`src/rtl/arriving_airlock_if.sv`:
```
// Door sensors, operator commands and status outputs of the arrival airlock.
// The controller takes the slave view; the environment takes the master view.
interface arriving_airlock_if;
    logic       tick;
    logic       innerPort;
    logic       outerPort;
    logic       arriving;
    logic       evac;
    logic       pressurize;
    logic [6:0] display;
    logic       outerUnlock;
    logic       innerUnlock;
    logic       busy;
    logic       fault;

    modport master (
        output tick, innerPort, outerPort, arriving, evac, pressurize,
        input  display, outerUnlock, innerUnlock, busy, fault
    );

    modport slave (
        input  tick, innerPort, outerPort, arriving, evac, pressurize,
        output display, outerUnlock, innerUnlock, busy, fault
    );
endinterface

```
`src/rtl/arriving_airlock.sv`:
```
// Moore controller that cycles an airlock for an arriving craft:
// announce, evacuate, dock, pressurize, let the crew through the inner door.
module arriving_airlock #(
    parameter int unsigned ANN_TICKS   = 1,
    parameter int unsigned EVAC_TICKS  = 2,
    parameter int unsigned PRESS_TICKS = 4
) (
    input logic               clock,
    input logic               rst,
    arriving_airlock_if.slave bus_io
);

    typedef enum logic [3:0] {
        StIdle, StAnnounce, StWaitEvac, StEvac, StOuterWait, StDocked,
        StWaitPress, StPress, StInnerWait, StInnerExit, StFault
    } state_e;

    localparam logic [2:0] AnnLast   = 3'(ANN_TICKS - 1);
    localparam logic [2:0] EvacLast  = 3'(EVAC_TICKS - 1);
    localparam logic [2:0] PressLast = 3'(PRESS_TICKS - 1);

    localparam logic [6:0] SegA     = 7'b0001000;
    localparam logic [6:0] SegE     = 7'b0000110;
    localparam logic [6:0] SegP     = 7'b0001100;
    localparam logic [6:0] SegF     = 7'b0001110;
    localparam logic [6:0] SegBlank = 7'b1111111;

    state_e     state_q, state_d;
    logic [2:0] cnt_q, cnt_d;

    logic tick, in_open, out_open;
    logic timed, timer_done;

    assign tick     = bus_io.tick;
    assign in_open  = bus_io.innerPort;
    assign out_open = bus_io.outerPort;

    always_ff @(posedge clock) begin
        if (rst) begin
            state_q <= StIdle;
            cnt_q   <= 3'd0;
        end else begin
            state_q <= state_d;
            cnt_q   <= cnt_d;
        end
    end

    always_comb begin
        timed      = 1'b0;
        timer_done = 1'b0;
        unique case (state_q)
            StAnnounce: begin timed = 1'b1; timer_done = tick && (cnt_q == AnnLast);   end
            StEvac:     begin timed = 1'b1; timer_done = tick && (cnt_q == EvacLast);  end
            StPress:    begin timed = 1'b1; timer_done = tick && (cnt_q == PressLast); end
            default:    ;
        endcase
    end

    always_comb begin
        state_d = state_q;
        unique case (state_q)
            StIdle:
                if (bus_io.arriving && !in_open && !out_open) state_d = StAnnounce;
            StAnnounce:
                if (timer_done) state_d = StWaitEvac;
            StWaitEvac:
                if (bus_io.evac && !in_open && !out_open) state_d = StEvac;
            StEvac:
                if (in_open || out_open) state_d = StFault;
                else if (timer_done)     state_d = StOuterWait;
            StOuterWait:
                if (in_open)       state_d = StFault;
                else if (out_open) state_d = StDocked;
            StDocked:
                if (in_open)                              state_d = StFault;
                else if (!out_open && !bus_io.arriving)   state_d = StWaitPress;
            StWaitPress:
                if (in_open)                  state_d = StFault;
                else if (out_open)            state_d = StDocked;
                else if (bus_io.pressurize)   state_d = StPress;
            StPress:
                if (in_open || out_open) state_d = StFault;
                else if (timer_done)     state_d = StInnerWait;
            StInnerWait:
                if (in_open) state_d = StInnerExit;
            StInnerExit:
                if (!in_open) state_d = StIdle;
            StFault:
                state_d = StFault;
            default:
                state_d = StFault;
        endcase
    end

    // Any state change restarts the timer, so a tick on the entering edge is never counted.
    always_comb begin
        cnt_d = cnt_q;
        if (state_d != state_q) begin
            cnt_d = 3'd0;
        end else if (timed && tick) begin
            cnt_d = cnt_q + 3'd1;
        end
    end

    logic [6:0] display;
    logic       outer_unlock, inner_unlock, busy, fault;

    always_comb begin
        display      = SegBlank;
        outer_unlock = 1'b0;
        inner_unlock = 1'b0;
        busy         = (state_q != StIdle) && (state_q != StFault);
        fault        = (state_q == StFault);
        unique case (state_q)
            StAnnounce:            display = SegA;
            StEvac:                display = SegE;
            StPress:               display = SegP;
            StFault:               display = SegF;
            StOuterWait, StDocked: outer_unlock = 1'b1;
            StInnerWait, StInnerExit: inner_unlock = 1'b1;
            default:               ;
        endcase
    end

    assign bus_io.display     = display;
    assign bus_io.outerUnlock = outer_unlock;
    assign bus_io.innerUnlock = inner_unlock;
    assign bus_io.busy        = busy;
    assign bus_io.fault       = fault;

endmodule

```
`src/flat_wrapper.sv`:
```
// flat-port wrapper written by rule: the top's interface ports become plain ports
module arriving_airlock_flat 
#(
    parameter int unsigned ANN_TICKS   = 1,
    parameter int unsigned EVAC_TICKS  = 2,
    parameter int unsigned PRESS_TICKS = 4
)
  (clock, rst, bus_io_tick, bus_io_innerPort, bus_io_outerPort, bus_io_arriving, bus_io_evac, bus_io_pressurize, bus_io_display, bus_io_outerUnlock, bus_io_innerUnlock, bus_io_busy, bus_io_fault);
  arriving_airlock_if bus_io_i ();
  input logic clock;
  input logic rst;
  input wire logic [$bits(bus_io_i.tick)-1:0] bus_io_tick;
  input wire logic [$bits(bus_io_i.innerPort)-1:0] bus_io_innerPort;
  input wire logic [$bits(bus_io_i.outerPort)-1:0] bus_io_outerPort;
  input wire logic [$bits(bus_io_i.arriving)-1:0] bus_io_arriving;
  input wire logic [$bits(bus_io_i.evac)-1:0] bus_io_evac;
  input wire logic [$bits(bus_io_i.pressurize)-1:0] bus_io_pressurize;
  output wire logic [$bits(bus_io_i.display)-1:0] bus_io_display;
  output wire logic [$bits(bus_io_i.outerUnlock)-1:0] bus_io_outerUnlock;
  output wire logic [$bits(bus_io_i.innerUnlock)-1:0] bus_io_innerUnlock;
  output wire logic [$bits(bus_io_i.busy)-1:0] bus_io_busy;
  output wire logic [$bits(bus_io_i.fault)-1:0] bus_io_fault;
  assign bus_io_i.tick = bus_io_tick;
  assign bus_io_i.innerPort = bus_io_innerPort;
  assign bus_io_i.outerPort = bus_io_outerPort;
  assign bus_io_i.arriving = bus_io_arriving;
  assign bus_io_i.evac = bus_io_evac;
  assign bus_io_i.pressurize = bus_io_pressurize;
  assign bus_io_display = bus_io_i.display;
  assign bus_io_outerUnlock = bus_io_i.outerUnlock;
  assign bus_io_innerUnlock = bus_io_i.innerUnlock;
  assign bus_io_busy = bus_io_i.busy;
  assign bus_io_fault = bus_io_i.fault;
  arriving_airlock #(.ANN_TICKS(ANN_TICKS), .EVAC_TICKS(EVAC_TICKS), .PRESS_TICKS(PRESS_TICKS)) u_core (.clock(clock), .rst(rst), .bus_io(bus_io_i));
endmodule
```
`config.mk`:
```
export PLATFORM = ihp-sg13g2
export DESIGN_NAME = arriving_airlock_flat
export DESIGN_NICKNAME = d
export VERILOG_FILES = /design/src/rtl/arriving_airlock_if.sv /design/src/rtl/arriving_airlock.sv /design/src/flat_wrapper.sv
export SDC_FILE = /design/constraint.sdc
export NUM_CORES = 1
export LEC_CHECK = 0
export ABC_AREA = 1
export BUFFER_PORTS_ARGS = -buffer_cell sg13g2_buf_2
export CAP_MARGIN = 0
export CORE_AREA = 25 25 88 91
export CTS_CLUSTER_DIAMETER = 60
export CTS_CLUSTER_SIZE = 4
export DETAILED_ROUTE_END_ITERATION = 8
export DIE_AREA = 0 0 113 116
export PLACE_DENSITY_LB_ADDON = 0.05
export REMOVE_ABC_BUFFERS = 1
export SLEW_MARGIN = 15
export SYNTH_ARGS = -nofsm -noshare
export SYNTH_HDL_FRONTEND = slang
export SYNTH_SLANG_ARGS = --single-unit
```
`constraint.sdc`:
```
create_clock -name clock -period 1.6 [get_ports clock]
set_input_delay 0.24 -clock clock [delete_from_list [all_inputs] [get_ports clock]]
set_output_delay 0.24 -clock clock [all_outputs]
set_load 0.02 [all_outputs]
```
# Word-level counts from Yosys, hierarchy flattened
# Cells that the tools add are included.
dict set report totals {
  register_bits 7
  inputBits 8
  out_inout_bits 11
  word_cells 60
}
dict set report op_classes {
  n_addsub 1
  n_eq_ne 14
  mux 22
  reduce_logical 21
}
# operator n
set ops {}
lappend ops {{two-way mux 4 bit} 16}
lappend ops {{one-hot mux 4 bit (10 select lines)} 1}
lappend ops {{one-hot mux 7 bit (4 select lines)} 1}
lappend ops {{equality test 4 x 3 -> 1 bit (second input constant)} 4}
lappend ops {{equality test 4 bit (second input constant)} 3}
lappend ops {{logical AND 1 bit} 10}
lappend ops {{equality test 4 x 2 -> 1 bit (second input constant)} 2}
lappend ops {{OR reduction 2 bit} 3}
lappend ops {{equality test 4 x 1 -> 1 bit (second input constant)} 1}
lappend ops {{zero test 4 bit} 1}
lappend ops {{inequality test 4 bit} 1}
lappend ops {{inequality test 4 bit (second input constant)} 1}
lappend ops {{nonzero test 4 bit} 1}
lappend ops {{adder 3 x 1 -> 3 bit (second input constant)} 1}
lappend ops {{equality test 3 x 1 -> 1 bit (second input constant)} 1}
lappend ops {{equality test 3 x 2 -> 1 bit (second input constant)} 1}
lappend ops {{zero test 1 bit} 3}
lappend ops {{zero test 3 bit} 1}
lappend ops {{two-way mux 1 bit} 3}
lappend ops {{one-hot mux 1 bit (3 select lines)} 1}
lappend ops {{OR reduction 3 bit} 1}
lappend ops {{logical OR 1 bit} 1}

# Logic depth before layout (Yosys ltp)
# Gate-level depths: netlist of the first run.
dict set report depth {
  depth_word 8
  ltp_mapped 13
  mapped_depth_nobuf 12
}

# Worst setup path after synthesis of the first run
# OpenSTA, ideal clock, no wires.
dict set report synth_path {
  path_kind {register to output}
  from {register u_core.state_q[1]}
  to {output port bus_io_display[4]}
  arrival_ps 1112
  required_ps 1360
  path_slack_ps 248
  stages_incl_launch_ff 5
  n_path_buf 1
  cell_sequence {dfrbpq_1 inv_1 nor4_1 nor2_1 buf_1}
}
dict set report synth_between {
  elab_chain_len 2
  elab_cells_between_ends 5
  classes_between {eq/ne (4); mux (1)}
}
# element line
set synth_rtl {}
lappend synth_rtl {{start, declared} arriving_airlock.sv:28} ;# state_e state_q, state_d;
lappend synth_rtl {{start signal, assigned} arriving_airlock.sv:40} ;# state_q <= StIdle;
lappend synth_rtl {{start signal, assigned} arriving_airlock.sv:43} ;# state_q <= state_d;
lappend synth_rtl {{equality test 4 bit} --}
lappend synth_rtl {{via bus_io_fault} flat_wrapper.sv:22} ;# output wire logic [$bits(bus_io_i.fault)-1:0] bus_io_fault;
lappend synth_rtl {{one-hot mux 7 bit (4 select lines)} arriving_airlock.sv:114} ;# unique case (state_q)
lappend synth_rtl {{end, declared} flat_wrapper.sv:18} ;# output wire logic [$bits(bus_io_i.display)-1:0] bus_io_display;
# The timed path passes the listed nets, and every way through them passes these cells.

# Worst setup path after layout of the first run
dict set report layout_path {
  from {register u_core.state_q[2]}
  to {register u_core.cnt_q[2]}
}
dict set report layout_between {
  elab_chain_len 7
  elab_cells_between_ends 33
  classes_between {eq/ne (10); mux (19); reduce/logical (4)}
}
# element line
set layout_rtl {}
lappend layout_rtl {{equality test 4 x 3 -> 1 bit (tied with other cells)} {arriving_airlock.sv:51, arriving_airlock.sv:61}}
lappend layout_rtl {{one-hot mux 1 bit (3 select lines)} arriving_airlock.sv:51} ;# unique case (state_q)
lappend layout_rtl {{two-way mux 4 bit, on equally long branches} {arriving_airlock.sv:83, arriving_airlock.sv:70}}
lappend layout_rtl {{two-way mux 4 bit, on equally long branches} {arriving_airlock.sv:82, arriving_airlock.sv:69}}
lappend layout_rtl {{one-hot mux 4 bit (10 select lines)} arriving_airlock.sv:61} ;# unique case (state_q)
lappend layout_rtl {{inequality test 4 bit} arriving_airlock.sv:98} ;# if (state_d != state_q) begin
lappend layout_rtl {{OR reduction 2 bit (no source line)} --}
lappend layout_rtl {{end signal, assigned} arriving_airlock.sv:44} ;# cnt_q <= cnt_d;
lappend layout_rtl {{end, declared} arriving_airlock.sv:29} ;# logic [2:0] cnt_q, cnt_d;
# Parallel ways exist; a longest one is shown, timed or not.
# A chain may end at the register's enable or synchronous reset.

==> flow_summary.ini, run 1 <==
[detailed_routing]
drc = 0
routedWlPerCell_microns = 20.2
detail_route.first_pass.iterations = 4
vias_per_cell = 5.34
vias = 715
postRouteAntennaNets = 0
routed_wl_microns = 2710
drt_iter0_markers = 42

[synthesis]
ys_ff_latch = 7
synthCells = 109
ys_types = 21
syn-cell-area_sq_mm = 0.00122
yosysWarnings = 1
yosysSeqAreaShare = 0.282
syn_avg_cell_area_sq_um = 11.2
synth_area_leader_cell = dfrbpq_1
synth_top_area_share = 0.282
yosys-top-cells-area = dfrbpq_1 (28%), nand2_1 (8.9%), nor2_1 (8.9%), nor3_1 (8.2%), nand3_1 (7.5%)

[placement]
place_area_sq_mm = 0.00139
dpl.cell_count = 130
dp_hpwl_microns = 2380
post-place-ws_ps = 249
gp_congestion = 0.521
portBuffers = 18

[worst_setup_path]
required_ps = 1620
crit_start = u_core.state_q[2]
endpoint = u_core.cnt_q[2]
reg2reg_from = u_core.state_q[2]
r2r-end = u_core.cnt_q[2]
critical_path_class = reg -> reg
rrSetupSlack_ps = 220
crit_fanout = 6
endpoint_kind = register
worstPathArrival_ps = 1400
start_kind = register
r2r.worst_path.cells = 11

[sta]
tightest_slew_ps = 239
finClkSkew_ps = 3.35
finalCritPeriodShare = 0.861
slew_headroom = 0.905
finalMaxSlewViolations = 0
drv_fanout = 0
rsz0062_at_grt = false
min_period_ps = 1380
hold_viol = 0
setup_viol = 0
max_freq_mhz = 726
fin_setup_tns_ps = 0
setup_slack_ps = 223

[final_layout]
drive_gt1_frac = 0.261
syn2layout_area_growth_pct = 16.5
multi_input_area_sq_um = 719
antenna_cells = 0
fin_cells = 134
design_area_sq_mm = 0.00142
final_nets = 143
regArea_sq_um = 343
n_fill_cell = 289

[die]
core_area_sq_mm = 0.00401
num_rows = 17
dieHeight_microns = 116
io_pins = 19
start_util = 0.304
tap_cells = 0
die-area_sq_mm = 0.0131
die_x_microns = 113

[global_routing]
antenna_found_initial = 0
overflow = 0
grt_start_max_net_pins = 8
groute.usage.overall = 0.0294
grt_pass1_wl_microns = 4260
grt_pass1_vias = 701

[clock_network]
cts_buffers = 3
cts_hold_buf = 0
cts_tree = done
cts_root_buf = buf_2
clock_latency_ps = 150
post-cts-setup-buffers = 0
numClockSinks = 7
path_clk_slew_ps = 50
htree_levels = 1
cts_resized = 0
clk_path_buf_depth = 2

[status]
status = finished, final reports clean

[pwr]
leakage_nw = 162
max-vdd-ir-drop_mv = 1.65
powerDensity_mw_per_mm2 = 312
fin_total_pwr_w = 0.000443

[job]
maxCapViolations = 0

[worst_hold_path]
hp-class = in -> reg
-- synthesized netlist by cell type (all sizes together) --
cell type / number
tiehi: 1
dfrbpq: 7
xnor2: 3
nand3: 10
and2: 1
a21o: 1
o21ai: 6
buf: 4
and3: 1
nor3: 11
nor2: 17
a21oi: 7
nand2: 22
inv: 17
nor4: 1
-- cells in the final DEF (no fill, tap or decap), drive strengths merged, types with 3 or more instances in the layout --
| cell | n |
|---|---|
| a21oi | 7 |
| buf | 22 |
| dfrbpq | 7 |
| inv | 18 |
| nand2 | 22 |
| nand3 | 10 |
| nor2 | 17 |
| nor3 | 11 |
| o21ai | 6 |
| tiehi | 7 |
| xnor2 | 3 |
-- registers in the layout (all words and copies together) (netlist names) --
signal and flops:
u_core.cnt_q 3, u_core.state_q 4
-- metrics by stage --
stage	util	hold slack [ps]
finish	0.354	234
global route	0.354	230
CTS	0.354	232
detailed placement	0.346	329
global placement	0.346	338
floorplan	-	293
-- power by group --
part | switching (W) | internal [W]
registers | 0.00000757 | 0.000246
logic | 0.0000707 | 0.0000384
clock network | 0.0000412 | 0.0000389
-- critical path, cell delays in order (launching register included) --
cell and delay [ps]:
dfrbpq_1 290, inv_4 50, nor2_2 90, inv_2 60, nor2_2 90, nand3_1 80
nand2_1 80, nand2_2 110, nand2_2 70, nand2_2 50, xnor2_1 160, nor3_1 130
-- logic make-up after synthesis --
family / count (synthesis) / share of synthesized area
and+or+nand+nor: 63 / 0.443
buffers and inverters: 21 / 0.122
AOI/OAI and AO/OA: 14 / 0.112
DFF: 7 / 0.282
xor gates and xnor gates: 3 / 0.0358
other: 1 / 0.00596
-- layout make-up --
type | count | area share
clock inverter | 1 | 0.00384
tie | 7 | 0.0358
timing repair buffer | 19 | 0.120
clock buffer | 3 | 0.0192
sequential | 7 | 0.242
multi-input combinational | 80 | 0.506
inverter | 17 | 0.0729
-- how the worst min path moves through the flow --
stage	from	end	cells after the start
after floorplan	rst	u_core.state_q[0]	1
final	rst	u_core.state_q[1]	2
after global routing	rst	u_core.state_q[1]	2
after CTS	rst	u_core.state_q[1]	2
after detailed placement	u_core.cnt_q[2]	u_core.cnt_q[2]	2
after global placement	u_core.cnt_q[2]	u_core.cnt_q[2]	2
-- layer usage --
| metal | global-route usage | vias up | wire length, microns |
|---|---|---|---|
| Metal5 | 0 | - | 0 |
| Metal4 | 0 | 0 | 63 |
| Metal3 | 0.0412 | 9 | 1160 |
| Metal2 | 0.0802 | 311 | 1490 |
| Metal1 | - | 395 | - |
Power figures use the tool's default switching activity.
==> run 2, diff against run 1 <==
Settings changed: GPL_TIMING_DRIVEN set to 0.
==> run 2 against run 1 <==
Net effect:
- hold slack better by 2.3 ps
- sequential share of layout area stayed put
- register-to-register slack worse by 40 ps
- clock power is 3.1% higher
- utilization stayed put
- first-iteration DRC count is 9.5% higher
- count of clock-buffer cells in the layout stayed put
- largest cell class unchanged
==> flow_summary.ini, run 2 (synthesis results as in run 1) <==
[global_routing]
grt_pass1_wl_microns = 4380
grt_pass1_vias = 759
groute.usage.overall = 0.0297
grt_util_metal2 = 0.0749
grt_start_max_net_pins = 9
antenna_found_initial = 0
grt.metal4_usage = 0
overflow = 0
busiest_layer = Metal2
grt_use_metal3 = 0.0468

[sta]
max_freq_mhz = 705
min_period_ps = 1420
finClkSkew_ps = 3.58
fin_setup_tns_ps = 0
tightest_slew_ps = 235
finalMaxSlewViolations = 0
finalCritPeriodShare = 0.886
setup_slack_ps = 182
setup_viol = 0
slew_headroom = 0.906
hold_viol = 0
drv_fanout = 0
rsz0062_at_grt = false

[final_layout]
mostFrequentLayoutCells = buf_2 (21), nor2_1 (15), nand2_1 (15), inv_1 (14), nor3_1 (11)
top_regs = u_core.state_q (4), u_core.cnt_q (3)
regArea_sq_um = 343
syn2layout_area_growth_pct = 16.5
final_common_cell = buf_2
final_nets = 143
largest-register = u_core.state_q
n_fill_cell = 292
multi_input_area_sq_um = 719
largest_reg_flops = 4
antenna_cells = 0
drive_gt1_frac = 0.261

[worst_setup_path]
r2r-end = u_core.cnt_q[2]
critical_path_class = reg -> reg
crit_start = u_core.state_q[0]
rrSetupSlack_ps = 180
start_kind = register
reg2reg_from = u_core.state_q[0]
required_ps = 1620
endpoint_kind = register
r2r.worst_path.cells = 10
crit_fanout = 8
worstPathArrival_ps = 1440
endpoint = u_core.cnt_q[2]

[worst_hold_path]
hp-class = in -> reg

[detailed_routing]
routed_wl_microns = 2720
vias = 694
drc = 0
detail_route.first_pass.iterations = 3
drt_iter0_markers = 46
vias_per_cell = 5.18
routedWlPerCell_microns = 20.3
postRouteAntennaNets = 0

[clock_network]
cts_resized = 0
cts_hold_buf = 0
cts_tree = done
cts_root_buf = buf_2
clock_latency_ps = 150
numClockSinks = 7
post-cts-setup-buffers = 0
htree_levels = 1
cts_buffers = 3
clk_path_buf_depth = 2
path_clk_slew_ps = 50

[status]
status = finished, final reports clean

[die]
die-area_sq_mm = 0.0131
dieHeight_microns = 116
core_area_sq_mm = 0.00401
io_pins = 19
die_x_microns = 113
start_util = 0.304
num_rows = 17
tap_cells = 0

[pwr]
fin_total_pwr_w = 0.000444
max-vdd-ir-drop_mv = 1.40
leakage_nw = 163
powerDensity_mw_per_mm2 = 313

[job]
maxCapViolations = 0

[placement]
dp_hpwl_microns = 2350
post-place-ws_ps = 161
gp_congestion = 0.527
portBuffers = 18
-- run 2: cell counts in the layout (fill, tap and decap cells not counted) --
No cell type changed its count.
-- run 2: worst min-delay path by stage --
| stage | start | to | slack, ps | depth (start not counted) |
|---|---|---|---|---|
| 2_1_floorplan | rst | u_core.state_q[0] | 290 | 1 |
| 3_3_place_gp | u_core.cnt_q[2] | u_core.cnt_q[2] | 330 | 2 |
| 3_5_place_dp | u_core.cnt_q[2] | u_core.cnt_q[2] | 330 | 2 |
| 4_1_cts | rst | u_core.state_q[2] | 240 | 2 |
| 5_1_grt | rst | u_core.state_q[2] | 250 | 2 |
| 6_report | rst | u_core.state_q[2] | 240 | 2 |
-- run 2: metal layers --
layer   vias to the layer above  wire length, microns  part of all wire
Metal2                      298                  1480              0.54
Metal4                        0                    13            0.0048
Metal1                      394                     -                 -
Metal5                        -                     0                 0
Metal3                        2                  1230              0.45
-- run 2: critical path, stage by stage, from the launching register on --
cell      delay, ps
dfrbpq_1        190
buf_1           170
nand2_2         120
a21oi_2         100
nand2_2          60
nor2_1          120
nand2_2         130
nand2_2          60
nand2_2          50
xnor2_1         150
nor3_1          130
-- run 2: cell type report --
| type | instances | share of cell area |
|---|---|---|
| Multi-Input combinational cell | 80 | 0.506 |
| Sequential cell | 7 | 0.242 |
| Timing Repair Buffer | 19 | 0.120 |
| Inverter | 17 | 0.0729 |
| Tie cell | 7 | 0.0358 |
| Clock buffer | 3 | 0.0192 |
| Clock inverter | 1 | 0.00384 |
-- run 2: power breakdown --
group | switching [W] | internal [W]
Clock | 0.0000436 | 0.0000390
Combinational | 0.0000711 | 0.0000384
Sequential | 0.00000573 | 0.000246
-- run 2: stage by stage --
step	instance area, sq um	hold WS, ps	util	cells
floorplan	1220	293	-	111
global placement	1380	332	0.344	129
detailed placement	1390	330	0.346	130
CTS	1420	238	0.354	134
global route	1420	247	0.354	134
finish	1420	236	0.354	134
==> run 3, diff against run 2 <==
--- a/config.mk
+++ b/config.mk
@@ -11,3 +11,3 @@
 export CORE_AREA = 25 25 88 91
-export CTS_CLUSTER_DIAMETER = 60
+export CTS_CLUSTER_DIAMETER = 100
 export CTS_CLUSTER_SIZE = 4
@@ -17,3 +17,2 @@
 export PLACE_DENSITY_LB_ADDON = 0.05
-export REMOVE_ABC_BUFFERS = 1
 export SLEW_MARGIN = 15
==> constraint.sdc (replaced) <==
create_clock -name clock -period 1.6 [get_ports clock]
set_input_delay 0.08 -clock clock [delete_from_list [all_inputs] [get_ports clock]]
set_output_delay 0.08 -clock clock [all_outputs]
set_load 0.02 [all_outputs]
==> run 3 against run 2 <==
Net effect:
- clock skew is 3.4 ps lower
- critical path depth rose by 1
- critical endpoint is now u_core.cnt_q[1]
- final cell count rose by 3.0%
- design area grew 3.3%
- via count grew 7.2%
- global-route usage hardly changed
- highest routed layer unchanged
==> flow_summary.ini, run 3 (synthesis results as in run 1) <==
[status]
status = finished, final reports clean

[detailed_routing]
drc = 0
detail_route.first_pass.iterations = 4
drt_iter0_markers = 23
vias = 744
postRouteAntennaNets = 0
routedWlPerCell_microns = 18.9
vias_per_cell = 5.39
routed_wl_microns = 2600

[clock_network]
cts_tree = done
cts_resized = 0
clk_path_buf_depth = 2
post-cts-setup-buffers = 0
cts_hold_buf = 0
clock_latency_ps = 150
numClockSinks = 7
cts_root_buf = buf_2
htree_levels = 1
cts_buffers = 3
path_clk_slew_ps = 40

[worst_setup_path]
required_ps = 1620
crit_fanout = 8
worstSetupPathDepth = 11
cp_num_buf_inv = 2
r2r.worst_path.cells = 11
worstPathCellList = buf_8 -> buf_2 -> nand2_2 -> a21oi_2 -> nand2_2 -> nor2_1 -> nand2_2 -> nand2_2 -> nand2_2 -> xnor2_1 -> nor3_1
endpoint = u_core.cnt_q[1]
critPathSlowestCell = dfrbpq_1
crit_start = u_core.state_q[0]
worstPathArrival_ps = 1410
critical_path_class = reg -> reg
reg2reg_from = u_core.state_q[0]
r2r-end = u_core.cnt_q[1]
crit_family = simple AND/OR/NAND/NOR gates
start_kind = register
cpPeakStageDelay_ps = 190
rrSetupSlack_ps = 210
endpoint_kind = register
cp_common_cell = nand2_2

[global_routing]
grt_start_max_net_pins = 9
overflow = 0
antenna_found_initial = 0
grt_pass1_wl_microns = 4310
groute.usage.overall = 0.0299
grt_pass1_vias = 784

[die]
core_area_sq_mm = 0.00401
start_util = 0.304
die_x_microns = 113
num_rows = 17
tap_cells = 0
dieHeight_microns = 116
die-area_sq_mm = 0.0131
io_pins = 19

[sta]
setup_viol = 0
finalCritPeriodShare = 0.868
hold_ws_ps = 70.5
finalMaxSlewViolations = 0
min_period_ps = 1390
rsz0062_at_grt = false
drv_fanout = 0
fin_setup_tns_ps = 0
finClkSkew_ps = 0.159
tightest_slew_ps = 245
slew_headroom = 0.902
max_freq_mhz = 720
hold_viol = 0

[final_layout]
final_nets = 147
final_common_cell = buf_2
syn2layout_area_growth_pct = 20.4
drive_gt1_frac = 0.268
n_fill_cell = 278
largest_reg_flops = 4
utilization = 0.366
largest-register = u_core.state_q
top_regs = u_core.state_q (4), u_core.cnt_q (3)
mostFrequentLayoutCells = buf_2 (22), nor2_1 (15), nand2_1 (15), inv_1 (14), nor3_1 (11)
antenna_cells = 0

[worst_hold_path]
hp-class = in -> reg

[placement]
dp_hpwl_microns = 2260
gp_congestion = 0.526
portBuffers = 18

[pwr]
powerDensity_mw_per_mm2 = 306
leakage_nw = 162
max-vdd-ir-drop_mv = 2.21

[job]
maxCapViolations = 0
## run 3: cell types whose count changed in the layout (fill, tap and decap cells not counted), sizes merged
cell and change:
buf +4
## run 3: worst min-delay path by stage
stage | endpoint | depth (start not counted) | slack (ps) | from
after CTS | u_core.state_q[1] | 2 | 70 | rst
after detailed placement | u_core.state_q[2] | 2 | 240 | rst
after global placement | u_core.state_q[2] | 2 | 240 | rst
after floorplan | u_core.state_q[0] | 1 | 130 | rst
final | u_core.state_q[2] | 2 | 70 | rst
after global routing | u_core.state_q[2] | 2 | 70 | rst
## run 3: worst register-to-register path, stage delays in order, from the launching register on
cell      delay (ps)
dfrbpq_1         190
buf_8             70
buf_2            110
nand2_2           90
a21oi_2          100
nand2_2           70
nor2_1           120
nand2_2          130
nand2_2           60
nand2_2           50
xnor2_1          150
nor3_1           120
## run 3: area by class of cell
type | instances | area (sq um) | area share
flip-flops and latches | 7 | 343 | 0.234
clock inverters | 1 | 5.44 | 0.00371
clock buffers | 3 | 27.2 | 0.0186
tie cells | 7 | 50.8 | 0.0347
repair buffers | 19 | 172 | 0.118
inverters | 17 | 103 | 0.0705
multi-input cells | 80 | 719 | 0.490
plain buffers | 4 | 45.4 | 0.0309
## run 3: routing by layer
metal	vias up	GRT usage	routed length, microns	share of wire
Metal5	-	0	0	0
Metal4	0	0	46	0.018
Metal3	8	0.0468	1240	0.48
Metal2	334	0.0756	1320	0.51
Metal1	402	-	-	-
## run 3: report_power, final
part | internal (W) | total, W | switching, W
clock network | 0.0000388 | 0.0000798 | 0.0000408
logic | 0.0000456 | 0.000117 | 0.0000717
registers | 0.000246 | 0.000252 | 0.00000563
## run 3: per-stage QoR
| step | worst slack, ps | instance area [sq um] | total power, W | instances |
|---|---|---|---|---|
| floorplan | 408 | 1260 | 0.000332 | 115 |
| global placement | 252 | 1420 | 0.000374 | 133 |
| detailed placement | 138 | 1430 | 0.000374 | 134 |
| CTS | 118 | 1460 | 0.000454 | 138 |
| global route | 42.3 | 1470 | 0.000477 | 138 |
| finish | 212 | 1470 | 0.000449 | 138 |
